File: src/rtl/bridge_pkg.sv
// Shared definitions for the AHB-to-APB bridge: request/response packet field
// positions and the sink controller state encoding.
`timescale 1ns/1ps
package bridge_pkg;

  localparam int RW_BIT        = 65;
  localparam int VALID_BIT     = 64;
  localparam int ADDR_MSB      = 63;
  localparam int ADDR_LSB      = 32;
  localparam int DATA_MSB      = 31;
  localparam int DATA_LSB      = 0;
  localparam int RSP_VALID_BIT = 32;

  typedef enum logic [2:0] {
    IDLE   = 3'd0,
    FETCH  = 3'd1,
    SETUP  = 3'd2,
    ACCESS = 3'd3,
    RESP   = 3'd4,
    DRAIN  = 3'd5,
    SLEEP  = 3'd6
  } state_e;

endpackage

File: src/rtl/apb_timeout_counter.sv
// Counts APB ACCESS cycles without PREADY; tc flags the last permitted cycle.
`timescale 1ns/1ps
module apb_timeout_counter #(
  parameter int TIMEOUT = 16
) (
  input  logic clk,
  input  logic rst_n,
  input  logic clr,
  input  logic en,
  output logic tc
);

  logic [7:0] cnt_q, cnt_d;

  assign tc = (cnt_q == 8'(TIMEOUT - 1));

  always_comb begin
    cnt_d = cnt_q;
    if (clr)            cnt_d = '0;
    else if (en && !tc) cnt_d = cnt_q + 8'd1;
  end

  always_ff @(posedge clk or negedge rst_n) begin
    if (!rst_n) cnt_q <= '0;
    else        cnt_q <= cnt_d;
  end

endmodule

File: src/rtl/sink_apb_controller.sv
// Sink-side bridge stage: pops request packets, runs them as APB3 transfers,
// pushes read responses and owns the sink sleep handshake.
`timescale 1ns/1ps
module sink_apb_controller
  import bridge_pkg::*;
#(
  parameter int ADDR_WIDTH   = 32,
  parameter int DATA_WIDTH   = 32,
  parameter int packet_width = 66,
  parameter int TIMEOUT      = 16
) (
  input  logic                    i_clk_sink,
  input  logic                    i_rstn_sink,
  input  logic [packet_width-1:0] i_req_packet,
  input  logic                    req_fifo_empty,
  output logic                    req_fifo_rd_en,
  input  logic                    rsp_fifo_full,
  output logic                    rsp_fifo_wr_en,
  output logic [DATA_WIDTH:0]     o_rsp_packet,
  input  logic                    i_sink_sleep_req,
  output logic                    o_sink_sleep_ack,
  output logic                    sink_sleep_status,
  output logic [ADDR_WIDTH-1:0]   PADDR,
  output logic [DATA_WIDTH-1:0]   PWDATA,
  output logic                    PWRITE,
  output logic                    PSEL,
  output logic                    PENABLE,
  input  logic [DATA_WIDTH-1:0]   PRDATA,
  input  logic                    PREADY,
  input  logic                    PSLVERR,
  output logic                    o_err
);

  state_e                state_q, state_d, ret_state;
  logic                  drain_q, drain_d;
  logic [ADDR_WIDTH-1:0] paddr_q, paddr_d;
  logic [DATA_WIDTH-1:0] pwdata_q, pwdata_d;
  logic                  pwrite_q, pwrite_d;
  logic                  psel_q, psel_d;
  logic                  penable_q, penable_d;
  logic [DATA_WIDTH-1:0] rd_data_q, rd_data_d;
  logic                  rsp_wr_en_q, rsp_wr_en_d;
  logic [DATA_WIDTH:0]   rsp_pkt_q, rsp_pkt_d;
  logic                  err_q, err_d;
  logic                  cnt_clr, cnt_en, cnt_tc;

  apb_timeout_counter #(.TIMEOUT(TIMEOUT)) u_timeout (
    .clk   (i_clk_sink),
    .rst_n (i_rstn_sink),
    .clr   (cnt_clr),
    .en    (cnt_en),
    .tc    (cnt_tc)
  );

  assign cnt_en = (state_q == ACCESS) && !PREADY;

  always_comb begin
    state_d        = state_q;
    drain_d        = drain_q;
    paddr_d        = paddr_q;
    pwdata_d       = pwdata_q;
    pwrite_d       = pwrite_q;
    psel_d         = psel_q;
    penable_d      = penable_q;
    rd_data_d      = rd_data_q;
    rsp_wr_en_d    = 1'b0;
    rsp_pkt_d      = rsp_pkt_q;
    err_d          = 1'b0;
    cnt_clr        = 1'b0;
    req_fifo_rd_en = 1'b0;
    // Transfers started while draining come back to DRAIN so it can finish the queue.
    ret_state      = drain_q ? DRAIN : IDLE;

    case (state_q)
      IDLE: begin
        if (i_sink_sleep_req) begin
          state_d = DRAIN;
          drain_d = 1'b1;
        end else if (!req_fifo_empty) begin
          req_fifo_rd_en = 1'b1;
          state_d        = FETCH;
        end
      end
      DRAIN: begin
        if (!i_sink_sleep_req) begin
          state_d = IDLE;
          drain_d = 1'b0;
        end else if (!req_fifo_empty) begin
          req_fifo_rd_en = 1'b1;
          state_d        = FETCH;
        end else begin
          state_d = SLEEP;
        end
      end
      FETCH: begin
        if (!i_req_packet[VALID_BIT]) begin
          state_d = ret_state;
        end else begin
          paddr_d   = i_req_packet[ADDR_MSB:ADDR_LSB];
          pwdata_d  = i_req_packet[DATA_MSB:DATA_LSB];
          pwrite_d  = i_req_packet[RW_BIT];
          psel_d    = 1'b1;
          penable_d = 1'b0;
          state_d   = SETUP;
        end
      end
      SETUP: begin
        penable_d = 1'b1;
        cnt_clr   = 1'b1;
        state_d   = ACCESS;
      end
      ACCESS: begin
        // PREADY is checked first so a completion on the terminal cycle is not aborted.
        if (PREADY) begin
          psel_d    = 1'b0;
          penable_d = 1'b0;
          rd_data_d = PSLVERR ? '0 : PRDATA;
          err_d     = PSLVERR;
          state_d   = pwrite_q ? ret_state : RESP;
        end else if (cnt_tc) begin
          psel_d    = 1'b0;
          penable_d = 1'b0;
          rd_data_d = '0;
          err_d     = 1'b1;
          state_d   = pwrite_q ? ret_state : RESP;
        end
      end
      RESP: begin
        if (!rsp_fifo_full) begin
          rsp_wr_en_d                      = 1'b1;
          rsp_pkt_d[RSP_VALID_BIT]         = 1'b1;
          rsp_pkt_d[DATA_WIDTH-1:DATA_LSB] = rd_data_q;
          state_d                          = ret_state;
        end
      end
      SLEEP: begin
        if (!i_sink_sleep_req) begin
          state_d = IDLE;
          drain_d = 1'b0;
        end
      end
      default: state_d = IDLE;
    endcase
  end

  always_ff @(posedge i_clk_sink or negedge i_rstn_sink) begin
    if (!i_rstn_sink) begin
      state_q     <= IDLE;
      drain_q     <= 1'b0;
      paddr_q     <= '0;
      pwdata_q    <= '0;
      pwrite_q    <= 1'b0;
      psel_q      <= 1'b0;
      penable_q   <= 1'b0;
      rd_data_q   <= '0;
      rsp_wr_en_q <= 1'b0;
      rsp_pkt_q   <= '0;
      err_q       <= 1'b0;
    end else begin
      state_q     <= state_d;
      drain_q     <= drain_d;
      paddr_q     <= paddr_d;
      pwdata_q    <= pwdata_d;
      pwrite_q    <= pwrite_d;
      psel_q      <= psel_d;
      penable_q   <= penable_d;
      rd_data_q   <= rd_data_d;
      rsp_wr_en_q <= rsp_wr_en_d;
      rsp_pkt_q   <= rsp_pkt_d;
      err_q       <= err_d;
    end
  end

  assign PADDR             = paddr_q;
  assign PWDATA            = pwdata_q;
  assign PWRITE            = pwrite_q;
  assign PSEL              = psel_q;
  assign PENABLE           = penable_q;
  assign rsp_fifo_wr_en    = rsp_wr_en_q;
  assign o_rsp_packet      = rsp_pkt_q;
  assign o_err             = err_q;
  assign sink_sleep_status = drain_q;
  assign o_sink_sleep_ack  = (state_q == SLEEP);

endmodule
File: config.mk
export PLATFORM = asap7
export DESIGN_NAME = sink_apb_controller
export DESIGN_NICKNAME = d
export VERILOG_FILES = /design/src/rtl/bridge_pkg.sv /design/src/rtl/apb_timeout_counter.sv /design/src/rtl/sink_apb_controller.sv
export SDC_FILE = /design/constraint.sdc
export NUM_CORES = 1
export LEC_CHECK = 0
export BUFFER_PORTS_ARGS = -buffer_cell BUFx4_ASAP7_75t_R
export CORE_AREA = 0.8 0.8 14.3 14.5
export CORNER = BC
export CTS_BUF_LIST = BUFx16f_ASAP7_75t_R
export DETAILED_ROUTE_END_ITERATION = 8
export DIE_AREA = 0 0 15.1 15.3
export GPL_TIMING_DRIVEN = 0
export PLACE_DENSITY = 0.82
export SLEW_MARGIN = 20
export SYNTH_ARGS = -nofsm -noshare
export SYNTH_HDL_FRONTEND = slang
export SYNTH_HIERARCHICAL = 1
export SYNTH_MINIMUM_KEEP_SIZE = 0
export SYNTH_SLANG_ARGS = --single-unit
File: constraint.sdc
# times in ps, capacitances in fF
create_clock -name i_clk_sink -period 300 [get_ports i_clk_sink]
set_input_delay 45 -clock i_clk_sink [delete_from_list [all_inputs] [get_ports i_clk_sink]]
set_output_delay 45 -clock i_clk_sink [all_outputs]
set_load 2 [all_outputs]
==> results of run 1 <==
cell usage in the layout, fill, tap and decap left out, types with 4 or more instances in the layout:
cell type / count
BUFx2: 8
DFFASRHQNx1: 146
AND2x2: 65
OAI21x1: 5
TIEHIx1: 146
OA211x2: 5
INVx4: 5
BUFx16f: 19
BUFx6f: 10
INVx1: 146
NOR2x1: 8
OA21x2: 37
INVx5: 6
AO21x1: 57
BUFx3: 13
BUFx4: 209
AO21x2: 42
AND3x1: 38
NAND2x1: 43
OR4x1: 5
OR2x2: 7
INVx2: 4
metrics by stage:
step / power [uW] / hold WS [ps] / std cells
after floorplan: 2350 / 28.1 / 807
after global placement: 2940 / 37.4 / 1116
after detailed placement: 2960 / 38.4 / 1116
after CTS: 3860 / 12.9 / 1148
after global routing: 3970 / 4.79 / 1150
final: 3850 / 4.13 / 1150
cell families (layout without fill, tap and decap cells):
group,after synthesis,in the layout,share of synthesized area (%)
AO/OA/AOI/OAI,149,149,15.1
XOR/XNOR,3,3,0.497
buffers and inverters,182,425,10.3
flip-flops,146,146,57.2
other,2,146,0.0904
AND/OR/NAND/NOR,181,181,16.8
per-layer routing:
layer,up-vias,wire (um),track usage [%]
M4,162,191,3.21
M7,-,0,0
M2,3698,683,23.3
M1,2645,-,-
M6,0,0,0
M5,0,173,5.83
M3,479,903,19.8
flip-flops by register name (all words and copies together), names as in the netlist:
signal	flops
o_rsp_packet	33
PADDR	32
PWDATA	32
rd_data_q	32
u_timeout/cnt_q	8
state_q	3
PENABLE	1
PSEL	1
PWRITE	1
o_err	1
rsp_fifo_wr_en	1
sink_sleep_status	1
power by group:
part           internal [uW]  total [uW]  switching, uW
clock network            547         904            357
registers               1090        1200            111
logic                   1010        1750            741
critical path, cell delays in order, from the launching register on:
cell	delay, ps
DFFASRHQNx1	45
BUFx3	24
OR3x2	33
NOR2x1	16
INVx1	22
OR5x1	41
XOR2x2	27
AND2x4	13
how the worst min path moves through the flow:
stage | startpoint | end | slack (ps) | cells after the start
2_1_floorplan | i_rstn_sink | PADDR[0]$_DFFE_PN0P_ | 28 | 0
3_3_place_gp | o_rsp_packet[32]$_DFFE_PN0P_ | o_rsp_packet[32]$_DFFE_PN0P_ | 37 | 1
3_5_place_dp | o_rsp_packet[32]$_DFFE_PN0P_ | o_rsp_packet[32]$_DFFE_PN0P_ | 38 | 1
4_1_cts | i_req_packet[28] | PWDATA[28]$_DFFE_PN0P_ | 13 | 2
5_1_grt | i_rstn_sink | o_rsp_packet[9]$_DFFE_PN0P_ | 5 | 1
6_report | i_rstn_sink | o_rsp_packet[9]$_DFFE_PN0P_ | 4 | 1
layout make-up:
class	count	area share [%]
repair buffers	211	16.3
clock buffers	17	4.04
tie cells	146	4.73
multi-input cells	333	23.2
flip-flops and latches	146	41.0
plain buffers	33	2.53
inverters	149	4.88
well taps	100	2.16
clock inverters	15	1.15
==> impl_metrics.ini, run 1 <==
[status]
status = finished, final reports clean

[clock_tree]
numCtsBuffers = 17
root_buffer = BUFx16f
cts_tree = done
post-cts-setup-buffers = 0
cts.clk_slew.worst_paths_ps = 11
cts_sinks = 146
insertion_delay_ps = 47
htreeDepth = 4
hold_buffers = 0
post_cts_resized = 0
clk_path_buf_depth = 2

[placement]
pre_cts_ws_ps = 65.2
portBuffers = 209
dpl_cell_area_um2 = 127
gp_congestion = 0.566
hpwl_um = 1460

[layout]
drive_gt1_share_pct = 42.4
seqCellArea_um2 = 55.3
finalNetCount = 1142
syn2layout_area_growth_pct = 39.5
postLayoutCoreUtil_pct = 74.4
fillers = 903
antenna_cells = 0
multi_input_area_um2 = 31.3
finalInstanceArea_um2 = 135

[min_path]
hp-class = input port to asynchronous set/reset pin

[critical_path]
crit_fanout = 10
rrSetupSlack_ps = 61
worstPathArrival_ps = 270
crit_path_start = state_q[1]$_DFFE_PN0P_
worstReg2RegStart = state_q[1]$_DFFE_PN0P_
r2r-end = u_timeout/cnt_q[7]$_DFFE_PN0P_
worst-setup-path-type = flip-flop to flip-flop
start_kind = flip-flop
reg2reg_depth = 7
worstSetupEndpointType = flip-flop
cp.required_ps = 331
critPathCapture = u_timeout/cnt_q[7]$_DFFE_PN0P_

[global_routing]
grt_pass1_wl_um = 3070
grt_pass1_vias = 6519
grt_start_max_net_pins = 147
grt_use_total_pct = 10.5
grt_overflow = 0

[synthesis]
ys.flop_type = DFFASRHQNx1
ys_types = 33
synth_top_area_share_pct = 57.2
synth_top_area_cell = DFFASRHQNx1
async_flop_share_pct = 100
synthTopCellsByCount = 146 x DFFASRHQNx1, 146 x INVx1, 65 x AND2x2
syn_inst = 663
yosys_warnings = 33
ys_ff_latch = 146
synth.area.top_cells = DFFASRHQNx1 57%, INVx1 6.6%, AND2x2 5.9%, AO21x1 5.2%, AO21x2 4.4%
syn-mean-instance-area_um2 = 0.146
synth_area_um2 = 96.8
ys_seq_area_share_pct = 57.2

[timing]
worstMarginPinSlew_ps = 72.1
setup_violations = 0
tns_ps = 0
fin_skew_ps = 5.13
slew_violations = 0
grt_setup_unrepaired = no
max-slew-margin-rel_pct = 77.5
finalWorstSetupSlack_ps = 60.9
finalCritPeriodShare_pct = 79.7
fin_crit_ps = 239
hold_viol_final = 0
fmax_mhz = 4180

[job]
maxCapViolations = 0

[floorplan]
io_pins = 210
rows = 50
core-area_um2 = 182
die-area_um2 = 231
die_h_um = 15.3
die_w_um = 15.1
start_util_pct = 53.3

[route]
drt_pass1_iterations = 4
routedWlPerCell_um = 1.70
routed_wl_um = 1950
drc = 0
route.vias.total = 6984
ant_nets = 0
vias_per_cell = 6.07
drt-initial-drc-count = 156

[power_and_ir_drop]
ir_worst_vdd_mv = 9.27
p_leak_uw = 0.0715
p_per_area_nw_per_um2 = 28500
No activity file was read; power rests on OpenSTA's default activity.
==> inputs of run 2 (changes only) <==
ABC_AREA = 1   (was unset)
CORE_AREA = 0.8 0.8 14.7 14.9   (was 0.8 0.8 14.3 14.5)
DIE_AREA = 0 0 15.5 15.7   (was 0 0 15.1 15.3)
PLACE_DENSITY = 0.81   (was 0.82)
clock period = 220 ps   (was 300 ps; I/O delays follow)
==> impl_metrics.ini, run 2 <==
[critical_path]
worstSetupEndpointType = flip-flop
cp.required_ps = 249
slowest_delay_ps = 42
crit_path_start = u_timeout/cnt_q[0]$_DFFE_PN0P_
worst-setup-path-type = flip-flop to flip-flop
crit_fanout = 10
crit_chain = BUFx6f > NOR2x2 > NAND2x2 > NOR2x1 > NOR2x1 > NOR2x2 > INVx2 > BUFx3 > AO21x1
start_kind = flip-flop
cpMaxStageDelayCell = DFFASRHQNx1
worstPathArrival_ps = 246
worstReg2RegStart = u_timeout/cnt_q[0]$_DFFE_PN0P_

[route]
routedWlPerCell_um = 1.80
routed_wl_um = 2200
route.vias.total = 7496
vias_per_cell = 6.14
drt_pass1_iterations = 4
ant_nets = 0
drc = 0
drt-initial-drc-count = 286

[synthesis]
ys.flop_type = DFFASRHQNx1
synth_top_area_share_pct = 54.1
ys_ff_latch = 146
async_flop_share_pct = 100
syn-mean-instance-area_um2 = 0.143
yosys_warnings = 33
synth_top_area_cell = DFFASRHQNx1
synth_area_um2 = 102
synthTopCellsByCount = 153 x INVx1, 146 x DFFASRHQNx1, 98 x AND3x1
syn_inst = 714
ys_types = 27
synth.area.top_cells = DFFASRHQNx1 54%, AND3x1 8.4%, AO21x1 7.4%, INVx1 6.5%, NOR2x1 4.9%
ys_seq_area_share_pct = 54.1
synth_most_common_cell = INVx1

[placement]
placedCellCount = 1173
hpwl_um = 1680
gp_congestion = 0.567
portBuffers = 209
pre_cts_ws_ps = -4.93

[floorplan]
die-area_um2 = 243
rows = 52
io_pins = 210
die_w_um = 15.5
die_h_um = 15.7
core-area_um2 = 195
start_util_pct = 52.5

[timing]
fin_crit_ps = 217
worstMarginPinSlew_ps = 121
max-slew-margin-rel_pct = 62.1
hold_viol_final = 0
grt_setup_unrepaired = yes
fmax_mhz = 4600
setup_violations = 0
slew_violations = 0
finalCritPeriodShare_pct = 98.8
finalWorstSetupSlack_ps = 2.59
fin_skew_ps = 5.33
hold_ws_ps = 5.95

[min_path]
hp-class = input port to asynchronous set/reset pin

[global_routing]
grt_pass1_wl_um = 3490
gr-usage-m3_pct = 21.6
busiest_layer = M2
grt_overflow = 0
grt_pass1_vias = 7153
grt_use_m2_pct = 24.6
use_m4_pct = 3.01
grt_start_max_net_pins = 54
grt_use_total_pct = 11.2

[layout]
syn2layout_area_growth_pct = 39.1
largest_reg_flops = 33
final_common_cell = BUFx4
antenna_cells = 0
drive_gt1_share_pct = 33.8
final_cell_count_no_fill = 1221
layout_common_cells = 208 x BUFx4, 152 x INVx1, 146 x DFFASRHQNx1, 146 x TIEHIx1, 98 x AND3x1
finalNetCount = 1209

[power_and_ir_drop]
seqPwrFrac_pct = 31.8
p_leak_uw = 0.0744
pwr-share-clk_pct = 23.3
internal_power_uw = 3510
swShare_pct = 34.1
p_comb_share_pct = 44.9
p_per_area_nw_per_um2 = 37500
switchingPower_uw = 1820
ir_worst_vdd_mv = 10.6

[clock_tree]
htreeDepth = 4
cts_sinks = 146
clk_path_buf_depth = 2
cts_tree = done
numCtsBuffers = 17
insertion_delay_ps = 47
root_buffer = BUFx16f
cts.clk_slew.worst_paths_ps = 10

[status]
status = finished, final reports clean

[job]
maxCapViolations = 0
-- run 2: worst max-delay path, delay by kind of cell, from the launching register on --
kind | cells | cell delay (ps)
and+or+nand+nor | 5 | 80
buffers and inverters | 3 | 56
DFF | 1 | 42
AOI/OAI and AO/OA | 1 | 17
-- run 2: routing by layer --
metal / part of all wire (%) / routed length [um]
M7: 0 / 0
M6: 0 / 0
M5: 9.6 / 212
M4: 9.5 / 209
M3: 47 / 1040
M2: 34 / 741
-- run 2: power groups by stage --
| stage | Combinational, uW | Sequential (uW) | Clock [uW] |
|---|---|---|---|
| detailed placement | 2310 | 1730 | 0 |
| global placement | 2300 | 1720 | 0 |
| CTS | 2370 | 1700 | 1250 |
| finish | 2390 | 1700 | 1240 |
| global route | 2490 | 1720 | 1280 |
| floorplan | 1500 | 1710 | 0 |
-- run 2: kinds of logic after synthesis --
group                  after synthesis  synth area share, %
and+or+nand+nor                    207                 19.0
DFF                                146                 54.1
buffers and inverters              198                 11.3
other                                2               0.0856
AOI/OAI and AO/OA                  161                 15.4
-- run 2: area by class of cell --
| class | count | area, um^2 |
|---|---|---|
| plain buffers | 40 | 4.59 |
| inverters | 158 | 7.06 |
| clock inverters | 15 | 1.55 |
| flip-flops and latches | 146 | 55.3 |
| well taps | 104 | 3.03 |
| multi-input cells | 368 | 35.4 |
| fillers | 1034 | 52.6 |
| clock buffers | 17 | 5.45 |
| repair buffers | 227 | 23.4 |
| tie cells | 146 | 6.39 |
-- run 2: worst paths after layout --
path                                                end  slack, ps  depth (start not counted)
min in group i_clk_sink          state_q[1]$_DFFE_PN0P_         12                          3
setup / recovery               rd_data_q[9]$_DFFE_PN0P_          3                          9
max in group asynchronous      rd_data_q[9]$_DFFE_PN0P_        102                          4
hold / removal             o_rsp_packet[28]$_DFFE_PN0P_          6                          2
hold reg to reg            o_rsp_packet[32]$_DFFE_PN0P_         38                          1
setup reg to reg               rd_data_q[9]$_DFFE_PN0P_          3                          9
-- run 2: timing repair --
item | 4_1_cts | 5_1_grt
endpoints found under the hold margin | 2 | 0
gates resized for setup | 5 | 2
setup buffers | 6 | 9
hold buffers | 1 | 0
pin swaps | 2 | 4
cloned | 0 | 0
endpoints found under the setup margin | 30 | 33
-- run 2: per-stage QoR --
| stage | area, um^2 | power (uW) | setup TNS, ps | utilization [%] |
|---|---|---|---|---|
| final | 142 | 5330 | 0 | 73.0 |
| after global routing | 142 | 5490 | -48.9 | 73.0 |
| after CTS | 141 | 5320 | -1.05 | 72.5 |
| after detailed placement | 134 | 4040 | -4.93 | 68.5 |
| after global placement | 133 | 4020 | -6.38 | 68.2 |
| after floorplan | 109 | 3200 | 0 | - |
==> inputs of run 3 (changes only) <==
SETUP_SLACK_MARGIN = 40.0   (was unset)
==> impl_metrics.ini, run 3 (synthesis gave the netlist of run 2 again) <==
[power_and_ir_drop]
p_comb_share_pct = 47.9
p_leak_uw = 0.0902
swShare_pct = 34.2
p_per_area_nw_per_um2 = 37100
ir_worst_vdd_mv = 13.2
pwr-share-clk_pct = 21.9
switchingPower_uw = 1950
internal_power_uw = 3740
seqPwrFrac_pct = 30.2

[clock_tree]
cts.clk_slew.worst_paths_ps = 12
clk_path_buf_depth = 2
numCtsBuffers = 17
cts_tree = done
cts_sinks = 146
insertion_delay_ps = 46
root_buffer = BUFx16f
htreeDepth = 4

[route]
routed_wl_um = 2360
drc = 0
drt_pass1_iterations = 4
drt-initial-drc-count = 217
vias_per_cell = 6.24
ant_nets = 0
route.vias.total = 7951
routedWlPerCell_um = 1.85

[global_routing]
grt_start_max_net_pins = 65
grt_pass1_wl_um = 3660
grt_use_total_pct = 11.7
grt_overflow = 0
grt_pass1_vias = 7455

[timing]
finalCritPeriodShare_pct = 96.9
fin_crit_ps = 213
fin_skew_ps = 5.15
worstMarginPinSlew_ps = 116
setup_violations = 0
finalWorstSetupSlack_ps = 6.84
fmax_mhz = 4690
max-slew-margin-rel_pct = 63.8
slew_violations = 0
hold_viol_final = 0
grt_setup_unrepaired = yes

[layout]
antenna_cells = 0
finalInstanceArea_um2 = 153
largest_reg_flops = 33
layout_common_cells = 207 x BUFx4, 151 x INVx1, 146 x DFFASRHQNx1, 146 x TIEHIx1, 97 x AND3x1
final_cell_count_no_fill = 1275
final_common_cell = BUFx4
finalNetCount = 1263
drive_gt1_share_pct = 39.2
syn2layout_area_growth_pct = 49.7
postLayoutCoreUtil_pct = 78.6
fillers = 873

[placement]
dpl_cell_area_um2 = 134
placedCellCount = 1173
gp_congestion = 0.593
portBuffers = 209
hpwl_um = 1620
pre_cts_ws_ps = 10.3

[floorplan]
die_h_um = 15.7
rows = 52
die_w_um = 15.5
core-area_um2 = 195
die-area_um2 = 243
io_pins = 210
start_util_pct = 52.5

[critical_path]
reg2reg_depth = 8
crit_family = flip-flops
rrSetupSlack_ps = 17
slowest_delay_ps = 42
r2r-end = rd_data_q[11]$_DFFE_PN0P_
worst-setup-path-type = flip-flop to output pin
cpMaxStageDelayCell = DFFASRHQNx1
start_kind = flip-flop
worstReg2RegStart = state_q[0]$_DFFE_PN0P_
worstSetupEndpointType = output pin
crit_path_frequent_cell = BUFx6f
cp.required_ps = 187
worst-path-buf-inv = 3
crit_fanout = 4
crit_chain = BUFx6f > INVx4 > NAND2x2 > NOR2x1 > AO21x1 > AND2x2 > BUFx6f
worstPathArrival_ps = 180

[min_path]
hp-class = input port to asynchronous set/reset pin

[job]
maxCapViolations = 0

[status]
status = finished, final reports clean
run 3: layout make-up:
cell class	instances	area (um^2)	area share, %
buffer	40	6.44	4.21
multi-input combinational	368	37.1	24.3
clock inverter	15	1.76	1.15
timing repair buffer	281	30.4	19.8
tap	104	3.03	1.98
clock buffer	17	5.45	3.56
sequential	146	55.3	36.1
tie	146	6.39	4.17
inverter	158	7.19	4.69
run 3: power groups by stage:
stage	combinational [uW]	clock [uW]	sequential [uW]
final	2720	1250	1720
after global routing	2820	1290	1740
after CTS	2620	1250	1710
after detailed placement	2330	0	1730
after global placement	2310	0	1720
after floorplan	1520	0	1710
run 3: how the worst max path moves through the flow:
stage | from | slack [ps] | to | cells past startpoint
floorplan | u_timeout/cnt_q[1]$_DFFE_PN0P_ | 26 | rd_data_q[1]$_DFFE_PN0P_ | 8
global placement | u_timeout/cnt_q[1]$_DFFE_PN0P_ | 11 | rd_data_q[8]$_DFFE_PN0P_ | 8
detailed placement | u_timeout/cnt_q[1]$_DFFE_PN0P_ | 10 | rd_data_q[29]$_DFFE_PN0P_ | 8
CTS | state_q[0]$_DFFE_PN0P_ | 8 | req_fifo_rd_en | 6
global route | state_q[2]$_DFFE_PN0P_ | -2 | req_fifo_rd_en | 7
finish | state_q[2]$_DFFE_PN0P_ | 7 | req_fifo_rd_en | 7
run 3: metal layers:
| layer | global-route usage (%) | routed length, um |
|---|---|---|
| M2 | 25.6 | 787 |
| M3 | 23.3 | 1180 |
| M4 | 3.28 | 229 |
| M5 | 5.75 | 169 |
| M6 | 0 | 0 |
| M7 | 0 | 0 |
run 3: worst reg2reg max path, stage by stage, from the launching register on:
cell and delay, ps:
DFFASRHQNx1 57, BUFx3 28, NOR2x2 12, NAND2x2 10
NOR2x2 16, BUFx6f 20, BUFx6f 17, AND3x1 17
AO21x1 12
run 3: timing repair:
| action | 4_1_cts | 5_1_grt |
|---|---|---|
| hold buffers | 1 | 0 |
| endpoints found under the setup margin | 145 | 147 |
| resized for setup | 87 | 34 |
| setup buffers | 43 | 11 |
| pin swaps | 43 | 16 |
| gates cloned | 9 | 6 |
| hold endpoints to repair | 21 | 0 |
run 3: metrics by stage:
step | power, uW | hold slack [ps] | TNS, ps
2_1_floorplan | 3220 | 16.1 | 0
3_3_place_gp | 4030 | 37.4 | 0
3_5_place_dp | 4060 | 37.8 | 0
4_1_cts | 5580 | 3.76 | 0
5_1_grt | 5850 | 1.02 | -2.06
6_report | 5690 | 4.48 | 0
